### src/rtl/inst_issuer.sv
// rtl/inst_issuer.sv - instruction FIFO plus registered issue slot feeding the decode stage
module inst_issuer #(
    parameter int OP_W   = 4,
    parameter int ADR_W  = 5,
    parameter int IMM_W  = 16,
    parameter int DEPTH  = 8,
    parameter int INST_W = OP_W + 3 * ADR_W + IMM_W
) (
    input  logic                       clock,
    input  logic                       reset,
    input  logic                       push_valid,
    output logic                       push_ready,
    input  logic [INST_W-1:0]          push_inst,
    input  logic                       run,
    input  logic                       stalled,
    input  logic                       internal_reset,
    output logic [OP_W-1:0]            opcode,
    output logic [ADR_W-1:0]           src1,
    output logic [ADR_W-1:0]           src2,
    output logic [ADR_W-1:0]           dst,
    output logic [IMM_W-1:0]           imm,
    output logic                       instv,
    output logic [$clog2(DEPTH):0]     fifo_count,
    output logic [15:0]                issued_count
);
    localparam int PW = $clog2(DEPTH);
    localparam int CW = PW + 1;
    localparam logic [CW-1:0] DEPTH_C = CW'(DEPTH);

    logic [INST_W-1:0] mem_q [DEPTH];
    logic [PW-1:0]     wr_ptr_q, wr_ptr_d;
    logic [PW-1:0]     rd_ptr_q, rd_ptr_d;
    logic [CW-1:0]     count_q, count_d;
    logic [INST_W-1:0] slot_q, slot_d;
    logic              instv_q, instv_d;
    logic [15:0]       issued_q, issued_d;
    logic              adv, do_push, do_pop, accept;

    // Full/empty come from the registered count only, so a same-cycle pop never frees a slot for a push.
    assign push_ready = (count_q < DEPTH_C);
    assign adv        = !instv_q || !stalled;
    assign do_push    = push_valid && push_ready && !internal_reset;
    assign do_pop     = adv && run && (count_q != '0) && !internal_reset;
    assign accept     = instv_q && !stalled && !internal_reset;

    always_comb begin
        count_d = count_q;
        case ({do_push, do_pop})
            2'b10:   count_d = count_q + CW'(1);
            2'b01:   count_d = count_q - CW'(1);
            default: count_d = count_q;
        endcase
        wr_ptr_d = do_push ? wr_ptr_q + PW'(1) : wr_ptr_q;
        rd_ptr_d = do_pop  ? rd_ptr_q + PW'(1) : rd_ptr_q;
        slot_d   = do_pop  ? mem_q[rd_ptr_q]   : slot_q;
        instv_d  = adv     ? do_pop            : instv_q;
        issued_d = accept  ? issued_q + 16'd1  : issued_q;
        if (internal_reset) begin
            count_d  = '0;
            wr_ptr_d = '0;
            rd_ptr_d = '0;
            instv_d  = 1'b0;
        end
    end

    always_ff @(posedge clock or posedge reset) begin
        if (reset) begin
            wr_ptr_q <= '0;
            rd_ptr_q <= '0;
            count_q  <= '0;
            slot_q   <= '0;
            instv_q  <= 1'b0;
            issued_q <= '0;
        end else begin
            wr_ptr_q <= wr_ptr_d;
            rd_ptr_q <= rd_ptr_d;
            count_q  <= count_d;
            slot_q   <= slot_d;
            instv_q  <= instv_d;
            issued_q <= issued_d;
        end
    end

    // Storage array needs no reset: occupancy is tracked entirely by count and pointers.
    always_ff @(posedge clock) begin
        if (do_push) mem_q[wr_ptr_q] <= push_inst;
    end

    assign opcode       = slot_q[INST_W-1 -: OP_W];
    assign dst          = slot_q[IMM_W+3*ADR_W-1 -: ADR_W];
    assign src1         = slot_q[IMM_W+2*ADR_W-1 -: ADR_W];
    assign src2         = slot_q[IMM_W+ADR_W-1 -: ADR_W];
    assign imm          = slot_q[IMM_W-1:0];
    assign instv        = instv_q;
    assign fifo_count   = count_q;
    assign issued_count = issued_q;
endmodule

### config.mk
export PLATFORM = ihp-sg13g2
export DESIGN_NAME = inst_issuer
export DESIGN_NICKNAME = d
export VERILOG_FILES = /design/src/rtl/inst_issuer.sv
export SDC_FILE = /design/constraint.sdc
export NUM_CORES = 1
export LEC_CHECK = 0
export ABC_AREA = 0
export BUFFER_PORTS_ARGS = -buffer_cell sg13g2_buf_2
export CAP_MARGIN = 20
export CORE_MARGIN = 20
export CORE_UTILIZATION = 50
export DETAILED_ROUTE_END_ITERATION = 8
export PLACE_DENSITY = 0.79
export SLEW_MARGIN = 10
export SYNTH_ARGS = -nofsm -noshare
export SYNTH_HDL_FRONTEND = slang
export SYNTH_SLANG_ARGS = --single-unit
### constraint.sdc
create_clock -name clock -period 3 [get_ports clock]
set_clock_uncertainty 0.05 [all_clocks]
set_input_delay 0.6 -clock clock [delete_from_list [all_inputs] [get_ports clock]]
set_output_delay 0.6 -clock clock [all_outputs]
set_load 0.02 [all_outputs]
* After elaboration in Yosys (flattened, before gate mapping)
Memories as Yosys holds them, arrays and structs flattened. A register that Yosys moved wholly into a read port is not among the register bits. Cells that the tools add are included.
Word-level totals: word-level logic and storage cells 40, output and inout bits 57, RAM bits 280, memories kept 1, bits of input ports 41, bits in registers 27
Memories:
- mem_q | words 8, bits a word 35, rd ports 1, clocked after memory_dff 1, write ports 1, RTL line 30 | logic [INST_W-1:0] mem_q [DEPTH];
Operators by class: mux-type cells 10, magnitude comparators 1, reduce and logical (&&, ||, !) cells 16, add/subtract/negate cells 5, eq/ne operators 2
Operators with widths (count):
- adder 16 x 1 -> 16 bit (second input constant) | 1
- 2-to-1 mux 3 bit | 4
- one-hot mux 4 bit (2 select lines) | 1
- logical AND 1 bit | 7
- adder 3 x 1 -> 3 bit (second input constant) | 2
- nonzero test 2 bit | 3
- adder 4 x 1 -> 4 bit (second input constant) | 1
- less-than comparator 4 bit (second input constant) | 1
- 2-to-1 mux 1 bit | 4
- 2-to-1 mux 4 bit | 1
- nonzero test 4 bit | 1
- subtractor 4 x 1 -> 4 bit (second input constant) | 1
- logical NOT 1 bit | 3
- nonzero test 3 bit | 1
- equality test 2 x 1 -> 1 bit (second input constant) | 1
- equality test 2 bit (second input constant) | 1
- logical OR 1 bit | 1

* Logic depth before layout (Yosys ltp)
Gate-level depths: netlist of run 1.
depth in word-level cells 8, gate-level depth with buffers 8, mapped depth without buffers 4

* Worst setup path after synthesis of run 1
OpenSTA, ideal clock, no wires.
path type input port to flip-flop, start point input port push_valid, end point memory mem_q[1][10] (netlist bit), cell stages on the path 7, data arrival time 1408 ps, library setup time 118 ps, buffers on the path 3, slack 1424 ps, data required time 2832 ps, cell sequence nor2b_2 > buf_8 > nand3b_1 > nand3b_1 > buf_8 > buf_16 > mux2_1
On the way: cells in the longest elaborated chain, start to end 4
RTL lines:
- start: declaration | RTL line 11 | input logic push_valid,
- logical AND 1 bit (2 in a row) | RTL line 42 | assign do_push = push_valid && push_ready && !internal_reset;
- 2-to-1 mux 1 bit | RTL line 86 | if (do_push) mem_q[wr_ptr_q] <= push_inst;
- 2-to-1 mux 1 bit (implied by the code) | RTL line 86
- end: declaration | RTL line 30
No other way between the ends.

* Worst setup path after layout of run 1
start point input port internal_reset, end point memory mem_q[5][18] (netlist bit)
On the way: cells in the longest elaborated chain, start to end 4
RTL lines:
- start: declaration | RTL line 16 | input logic internal_reset,
- logical NOT 1 bit | RTL line 42
- logical AND 1 bit | RTL line 42
- 2-to-1 mux 1 bit | RTL line 86
- 2-to-1 mux 1 bit (implied by the code) | RTL line 86
No other way between the ends.

==> flow_metrics.py, run 1 <==
metrics = {
    "status": {
        "outcome": "complete, no violations",
    },
    "pwr": {
        "power.total_uw": 13100,
        "pwr_density_cell_mw_per_mm2": 398,
        "p_leak_uw": 1.67,
        "peakVddDrop_uv": 4630,
    },
    "logic_synthesis": {
        "synth_most_common_cell": "dfrbpq_1",
        "ys_ff_latch": 342,
        "netlist_area_sq_mm": 0.0283,
        "synth_area_leaders": "dfrbpq_1, mux2_1, mux4_1",
        "synthMuxAreaShare_pct": 27.7,
        "ys_seq_area_share_pct": 59.2,
        "synth_top_area_cell": "dfrbpq_1",
        "synthXorXnorAreaFrac_pct": 1.18,
        "synth_comb_area_leader": "multiplexers",
        "synth-compound-area-share_pct": 2.44,
        "synthTopCellsByCount": "dfrbpq_1, mux2_1, mux4_1, buf_1, nand2_1",
        "synth_top_area_share_pct": 59.2,
        "synth.distinct_cells": 34,
        "syn_inst": 1044,
        "avgSynthCellArea_sq_um": 27.1,
        "ys_warn_count": 1,
        "synth_flop_cell": "dfrbpq_1",
        "yosys.area_share.simple_pct": 4.10,
    },
    "timing": {
        "finalHoldViolCount": 0,
        "fin_crit_ps": 1880,
        "final.setup.tns_ps": 0,
        "rsz0062_at_grt": "false",
        "slew_viol_final": 0,
        "finalSetupViolCount": 0,
        "worst_pin_slew_ps": 441,
        "max_slew_margin_pct": 82.4,
        "max_freq_mhz": 531,
        "period_share_pct": 62.8,
        "drv_fanout": 0,
    },
    "routing": {
        "vias_per_cell": 5.86,
        "ant_nets": 0,
        "wl_metal4_um": 463,
        "vias": 8665,
        "drt_iter0_drc": 289,
        "wl_metal2_um": 25000,
        "metal3_length_um": 20800,
        "wl_per_cell_um": 31.3,
        "first_pass_iters": 4,
        "drc_errors": 0,
        "drt-total-wl_um": 46200,
    },
    "global_route": {
        "antenna_found_initial": 0,
        "overflow": 0,
        "grt_usage_pct": 7.83,
        "grt_pass1_vias": 9621,
        "grt_max_degree": 9,
        "grt_pass1_wl_um": 70800,
    },
    "clock_network": {
        "cts_max_level": 3,
        "cts_root_buf": "buf_8",
        "cts_hold_buf": 0,
        "clk_path_buf_depth": 3,
        "postCtsSetupBuffers": 0,
        "cts.sinks": 342,
        "cts_tree": "done",
        "clock_latency_ps": 320,
        "clkTransAtPathRegs_ps": 30,
        "cts_made_buffers": 52,
        "cts_resized": 0,
    },
    "worst_setup_path": {
        "crit_path_end_kind": "flip-flop",
        "critPathTopFamily": "simple AND/OR/NAND/NOR gates",
        "worstPathArrival_ps": 2040,
        "path_max_fanout": 8,
        "crit_required_ps": 3150,
        "critPathKind": "input pin to flip-flop",
        "max_stage_delay_ps": 400,
        "crit_top_cell": "buf_1",
        "crit_path_start_kind": "input pin",
        "critical_path.cell_chain": "buf_2, buf_1, nand3b_1, nor2b_1, buf_1, mux2_1",
        "worstPathBufferInverterCount": 3,
        "crit_slowest_cell": "nor2b_1",
    },
    "die": {
        "fp.dieArea_sq_mm": 0.0772,
        "core-area_sq_mm": 0.0557,
        "dieHeight_um": 278,
        "die_w_um": 278,
        "start_util_pct": 50.8,
        "n_tap_cell": 0,
        "ioPinCount": 98,
        "rows": 62,
    },
    "placement": {
        "dp_cells": 1420,
        "hpwl_um": 34600,
        "io_buffers": 97,
        "gp_congestion": 0.493,
    },
    "cells_and_area": {
        "drive_gt1_share_pct": 12.0,
        "instances_no_fill": 1478,
        "area_growth_syn_to_layout_pct": 16.5,
        "num-nets-final": 1515,
        "antenna_cells": 0,
    },
    "min_path": {
        "hold_class": "flip-flop to flip-flop",
    },
    "job": {
        "maxCapViolCount": 0,
    },
}
[per-layer routing]
metal   vias up  part of all wire (%)  global-route usage [%]
Metal1     4653                     -                       -
Metal2     3936                    54                    19.2
Metal3       76                    45                    12.7
Metal4        0                   1.0                  0.0782
Metal5        -                     0                       0
[metrics by stage]
step                cell area (sq um)  utilization [%]  hold slack (ps)  setup WS, ps
detailed placement              30500             54.8              225           732
floorplan                       30300                -              249          1050
global placement                30500             54.8              221           786
global route                    32900             59.1              240           962
CTS                             32900             59.1              232          1080
finish                          32900             59.1              228          1120
[worst reg2reg max path, delay by kind of cell (launching register included)]
kind,cells,stage delay [ps]
simple gates,1,90
mux,1,320
compound gates,2,190
flops,1,380
buf+inv,2,610
[kinds of logic (layout without fill, tap and decap cells)]
family                    count (synthesis)  count (layout)
muxes                                   354             354
DFF                                     342             342
and+or+nand+nor                         132             132
buffers and inverters                   116             271
AOI/OAI and AO/OA                        76              76
xor gates and xnor gates                 23              23
other                                     1             280
[sequential cells by signal, indices dropped and copies added (netlist names)]
name / flops
fifo_count: 4
instv: 1
slot_q: 35
rd_ptr_q: 3
mem_q: 280
issued_count: 16
wr_ptr_q: 3
[cells in the final DEF (no fill, tap or decap), types with 2 or more instances in the layout]
| cell type | instances |
|---|---|
| dfrbpq_1 | 342 |
| tiehi | 280 |
| mux2_1 | 279 |
| buf_2 | 103 |
| buf_1 | 98 |
| mux4_1 | 70 |
| buf_16 | 48 |
| nand2_1 | 44 |
| and2_1 | 38 |
| a21oi_1 | 38 |
| o21ai_1 | 38 |
| xnor2_1 | 19 |
| nor2_1 | 13 |
| nand3_1 | 12 |
| buf_8 | 9 |
| inv_1 | 7 |
| nor2b_1 | 5 |
| mux2_2 | 5 |
| xor2_1 | 4 |
| and3_1 | 4 |
| nor4_1 | 3 |
| inv_2 | 3 |
| buf_4 | 3 |
| nand4_1 | 2 |
| nand3b_1 | 2 |
[cell type report]
type	instances	area, sq um
Clock buffer	57	2390
Clock inverter	1	7.26
Fill cell	2586	22700
Inverter	9	52.6
Multi-Input combinational cell	585	10000
Sequential cell	342	16800
Tie cell	280	2030
Timing Repair Buffer	204	1690
[worst paths after layout]
path                                        from          endpoint  slack, ps  cells past startpoint
worst min register to register  issued_count[15]  issued_count[15]        230                      1
min in group asynchronous                  reset   issued_count[9]        550                      2
worst max-delay path              internal_reset      mem_q[5][18]       1120                      6
worst max register to register       rd_ptr_q[1]         slot_q[5]       1230                      6
worst min-delay path            issued_count[15]  issued_count[15]        230                      1
max in group asynchronous                  reset        slot_q[29]       1610                      5
[power breakdown]
| group | internal (uW) | switching [uW] |
|---|---|---|
| registers | 7420 | 335 |
| clock network | 2530 | 1320 |
| logic | 842 | 663 |
| total | 10800 | 2320 |
Note: power is estimated with default switching activity, not from simulation.
==> run 2: changes to the inputs <==
--- a/config.mk
+++ b/config.mk
@@ -5,7 +5,7 @@
 export SDC_FILE = /design/constraint.sdc
 export NUM_CORES = 1
 export LEC_CHECK = 0
-export ABC_AREA = 0
+export ABC_AREA = 1
 export BUFFER_PORTS_ARGS = -buffer_cell sg13g2_buf_2
 export CAP_MARGIN = 20
 export CORE_MARGIN = 20
==> constraint.sdc (replaced) <==
create_clock -name clock -period 1.85 [get_ports clock]
set_clock_uncertainty 0.05 [all_clocks]
set_input_delay 0.37 -clock clock [delete_from_list [all_inputs] [get_ports clock]]
set_output_delay 0.37 -clock clock [all_outputs]
set_load 0.02 [all_outputs]
==> run 2 against run 1 <==
- design area up 3.0%
- register-to-register slack worse by 980 ps
- routed wire length up 20%
- combinational power up 120%
==> flow_metrics.py, run 2 <==
metrics = {
    "logic_synthesis": {
        "synthMuxAreaShare_pct": 0,
        "avgSynthCellArea_sq_um": 16.6,
        "synth_top_area_cell": "dfrbpq_1",
        "ys_warn_count": 1,
        "synth_flop_cell": "dfrbpq_1",
        "synth_most_common_cell": "nand2_1",
        "synthXorXnorAreaFrac_pct": 0.724,
        "synthTopCellsByCount": "nand2_1, dfrbpq_1, o21ai_1, nand3_1, nand2b_1",
        "synth_comb_area_leader": "simple AND/OR/NAND/NOR gates",
        "synth_top_area_share_pct": 59.7,
        "synth-compound-area-share_pct": 14.0,
        "yosys.area_share.simple_pct": 20.0,
        "synth_area_leaders": "dfrbpq_1, o21ai_1, nand2_1",
        "syn_inst": 1692,
        "ys_seq_area_share_pct": 59.7,
        "netlist_area_sq_mm": 0.0281,
        "ys_ff_latch": 342,
        "synth.distinct_cells": 26,
    },
    "timing": {
        "finalHoldViolCount": 0,
        "slew_viol_final": 0,
        "max_slew_margin_pct": 88.7,
        "fin_crit_ps": 1600,
        "rsz0062_at_grt": "false",
        "max_freq_mhz": 623,
        "finalSetupViolCount": 0,
        "drv_fanout": 0,
        "worst_pin_slew_ps": 282,
        "final.setup.tns_ps": 0,
        "period_share_pct": 86.7,
    },
    "worst_setup_path": {
        "crit_path_end_kind": "flip-flop",
        "worstRegToRegCells": 10,
        "critical_path.cell_chain": "inv_1, buf_1, buf_1, buf_1, o21ai_1, a21oi_1, a221oi_1, nor2_1, o21ai_1, o21ai_1",
        "reg2reg_to": "slot_q[20]",
        "worstPathBufferInverterCount": 4,
        "worstPathArrival_ps": 1730,
        "critPathKind": "flip-flop to flip-flop",
        "critPathTopFamily": "buffers and inverters",
        "worst-r2r-setup-slack_ps": 250,
        "crit_required_ps": 1980,
        "crit_slowest_cell": "buf_1",
        "max_stage_delay_ps": 200,
        "crit_path_start_kind": "flip-flop",
        "path_max_fanout": 8,
        "timing.rr.start": "rd_ptr_q[1]",
    },
    "routing": {
        "vias": 12900,
        "wl_per_cell_um": 25.1,
        "drt-total-wl_um": 55400,
        "first_pass_iters": 5,
        "drt_iter0_drc": 702,
        "drc_errors": 0,
        "ant_nets": 0,
        "vias_per_cell": 5.83,
    },
    "die": {
        "n_tap_cell": 0,
        "dieHeight_um": 277,
        "start_util_pct": 51.4,
        "core-area_sq_mm": 0.0546,
        "die_w_um": 277,
        "fp.dieArea_sq_mm": 0.0766,
        "ioPinCount": 98,
        "rows": 61,
    },
    "placement": {
        "placed_area_sq_mm": 0.0315,
        "gp_congestion": 0.511,
        "hpwl_um": 41700,
        "io_buffers": 97,
    },
    "clock_network": {
        "cts_hold_buf": 0,
        "cts_made_buffers": 52,
        "cts_max_level": 3,
        "cts_tree": "done",
        "postCtsSetupBuffers": 0,
        "cts_resized": 0,
        "cts.sinks": 342,
        "clock_latency_ps": 320,
        "cts_root_buf": "buf_8",
        "clk_path_buf_depth": 3,
        "clkTransAtPathRegs_ps": 30,
    },
    "global_route": {
        "grt_usage_pct": 9.34,
        "antenna_found_initial": 0,
        "grt_max_degree": 9,
        "overflow": 0,
        "grt_pass1_wl_um": 86800,
        "grt_pass1_vias": 12900,
    },
    "min_path": {
        "holdPathEnd": "mem_q[0][32]",
        "holdCritStartpoint": "mem_q[0][32]",
        "hold_class": "flip-flop to flip-flop",
        "whs_path_depth": 2,
    },
    "pwr": {
        "pwr_density_cell_mw_per_mm2": 662,
        "p_leak_uw": 1.49,
        "power.total_uw": 22500,
        "peakVddDrop_uv": 52300,
    },
    "cells_and_area": {
        "final_area_sq_mm": 0.0339,
        "largest-register": "mem_q",
        "drive_gt1_share_pct": 8.93,
        "area_growth_syn_to_layout_pct": 21.0,
        "antenna_cells": 0,
        "final_common_cell": "nand2_1",
        "largest_reg_flops": 280,
        "num-nets-final": 2242,
        "layout_common_cells": "nand2_1, dfrbpq_1, o21ai_1",
    },
    "status": {
        "outcome": "complete, no violations",
    },
    "job": {
        "maxCapViolCount": 0,
    },
}
## run 2: changes by cell type in the layout (fill, tap and decap cells not counted), sizes merged, moves of 8 or more
| cell | delta |
|---|---|
| nand3 | +154 |
| nand2 | +302 |
| buf | +95 |
| nand2b | +129 |
| nor2 | +14 |
| mux4 | -70 |
| xnor2 | -8 |
| mux2 | -284 |
| o21ai | +297 |
| inv | +92 |
| a22oi | +21 |
| and2 | -38 |
| a21oi | +25 |
## run 2: worst max path at each step
stage                         startpoint  depth (start not counted)             to
after global routing       fifo_count[3]                          7   mem_q[4][18]
after detailed placement  internal_reset                          8   mem_q[4][15]
final                        rd_ptr_q[1]                         10     slot_q[20]
after CTS                    rd_ptr_q[1]                         10     slot_q[20]
after floorplan                    reset                          1  fifo_count[0]
after global placement    internal_reset                          8   mem_q[5][28]
## run 2: cells by family after synthesis
| family | Yosys count |
|---|---|
| DFF | 342 |
| AOI/OAI and AO/OA | 424 |
| buffers and inverters | 224 |
| and+or+nand+nor | 687 |
| other | 1 |
| xor gates and xnor gates | 14 |
## run 2: final cells by class
cell class,count,area (sq um)
tie cells,280,2030
inverters,101,566
clock inverters,1,7.26
fillers,2718,20600
clock buffers,57,2390
multi-input cells,1125,9730
flip-flops and latches,342,16800
repair buffers,299,2460
## run 2: worst min-delay path, cell delays in order, from the launching register on
cell	delay, ps
dfrbpq_1	170
nand2_1	40
o21ai_1	40
## run 2: power by group
group          internal [uW]  switching [uW]
clock                   4110            2120
sequential             12400             611
combinational           1330            1910
## run 2: metrics by stage
| stage | hold WS (ps) | util [%] | setup WS (ps) | cells |
|---|---|---|---|---|
| after floorplan | 216 | - | 135 | 1971 |
| after global placement | 224 | 57.8 | 195 | 2147 |
| after detailed placement | 229 | 57.8 | 59.2 | 2147 |
| after CTS | 217 | 62.2 | 257 | 2205 |
| after global routing | 215 | 62.2 | 110 | 2205 |
| final | 237 | 62.2 | 245 | 2205 |
## run 2: routing by layer
| layer | vias up | wire, um | GRT usage [%] |
|---|---|---|---|
| Metal5 | - | 16 | 0 |
| Metal4 | 2 | 2270 | 0.196 |
| Metal3 | 382 | 24100 | 14.7 |
| Metal2 | 5857 | 29000 | 23.4 |
| Metal1 | 6620 | - | - |
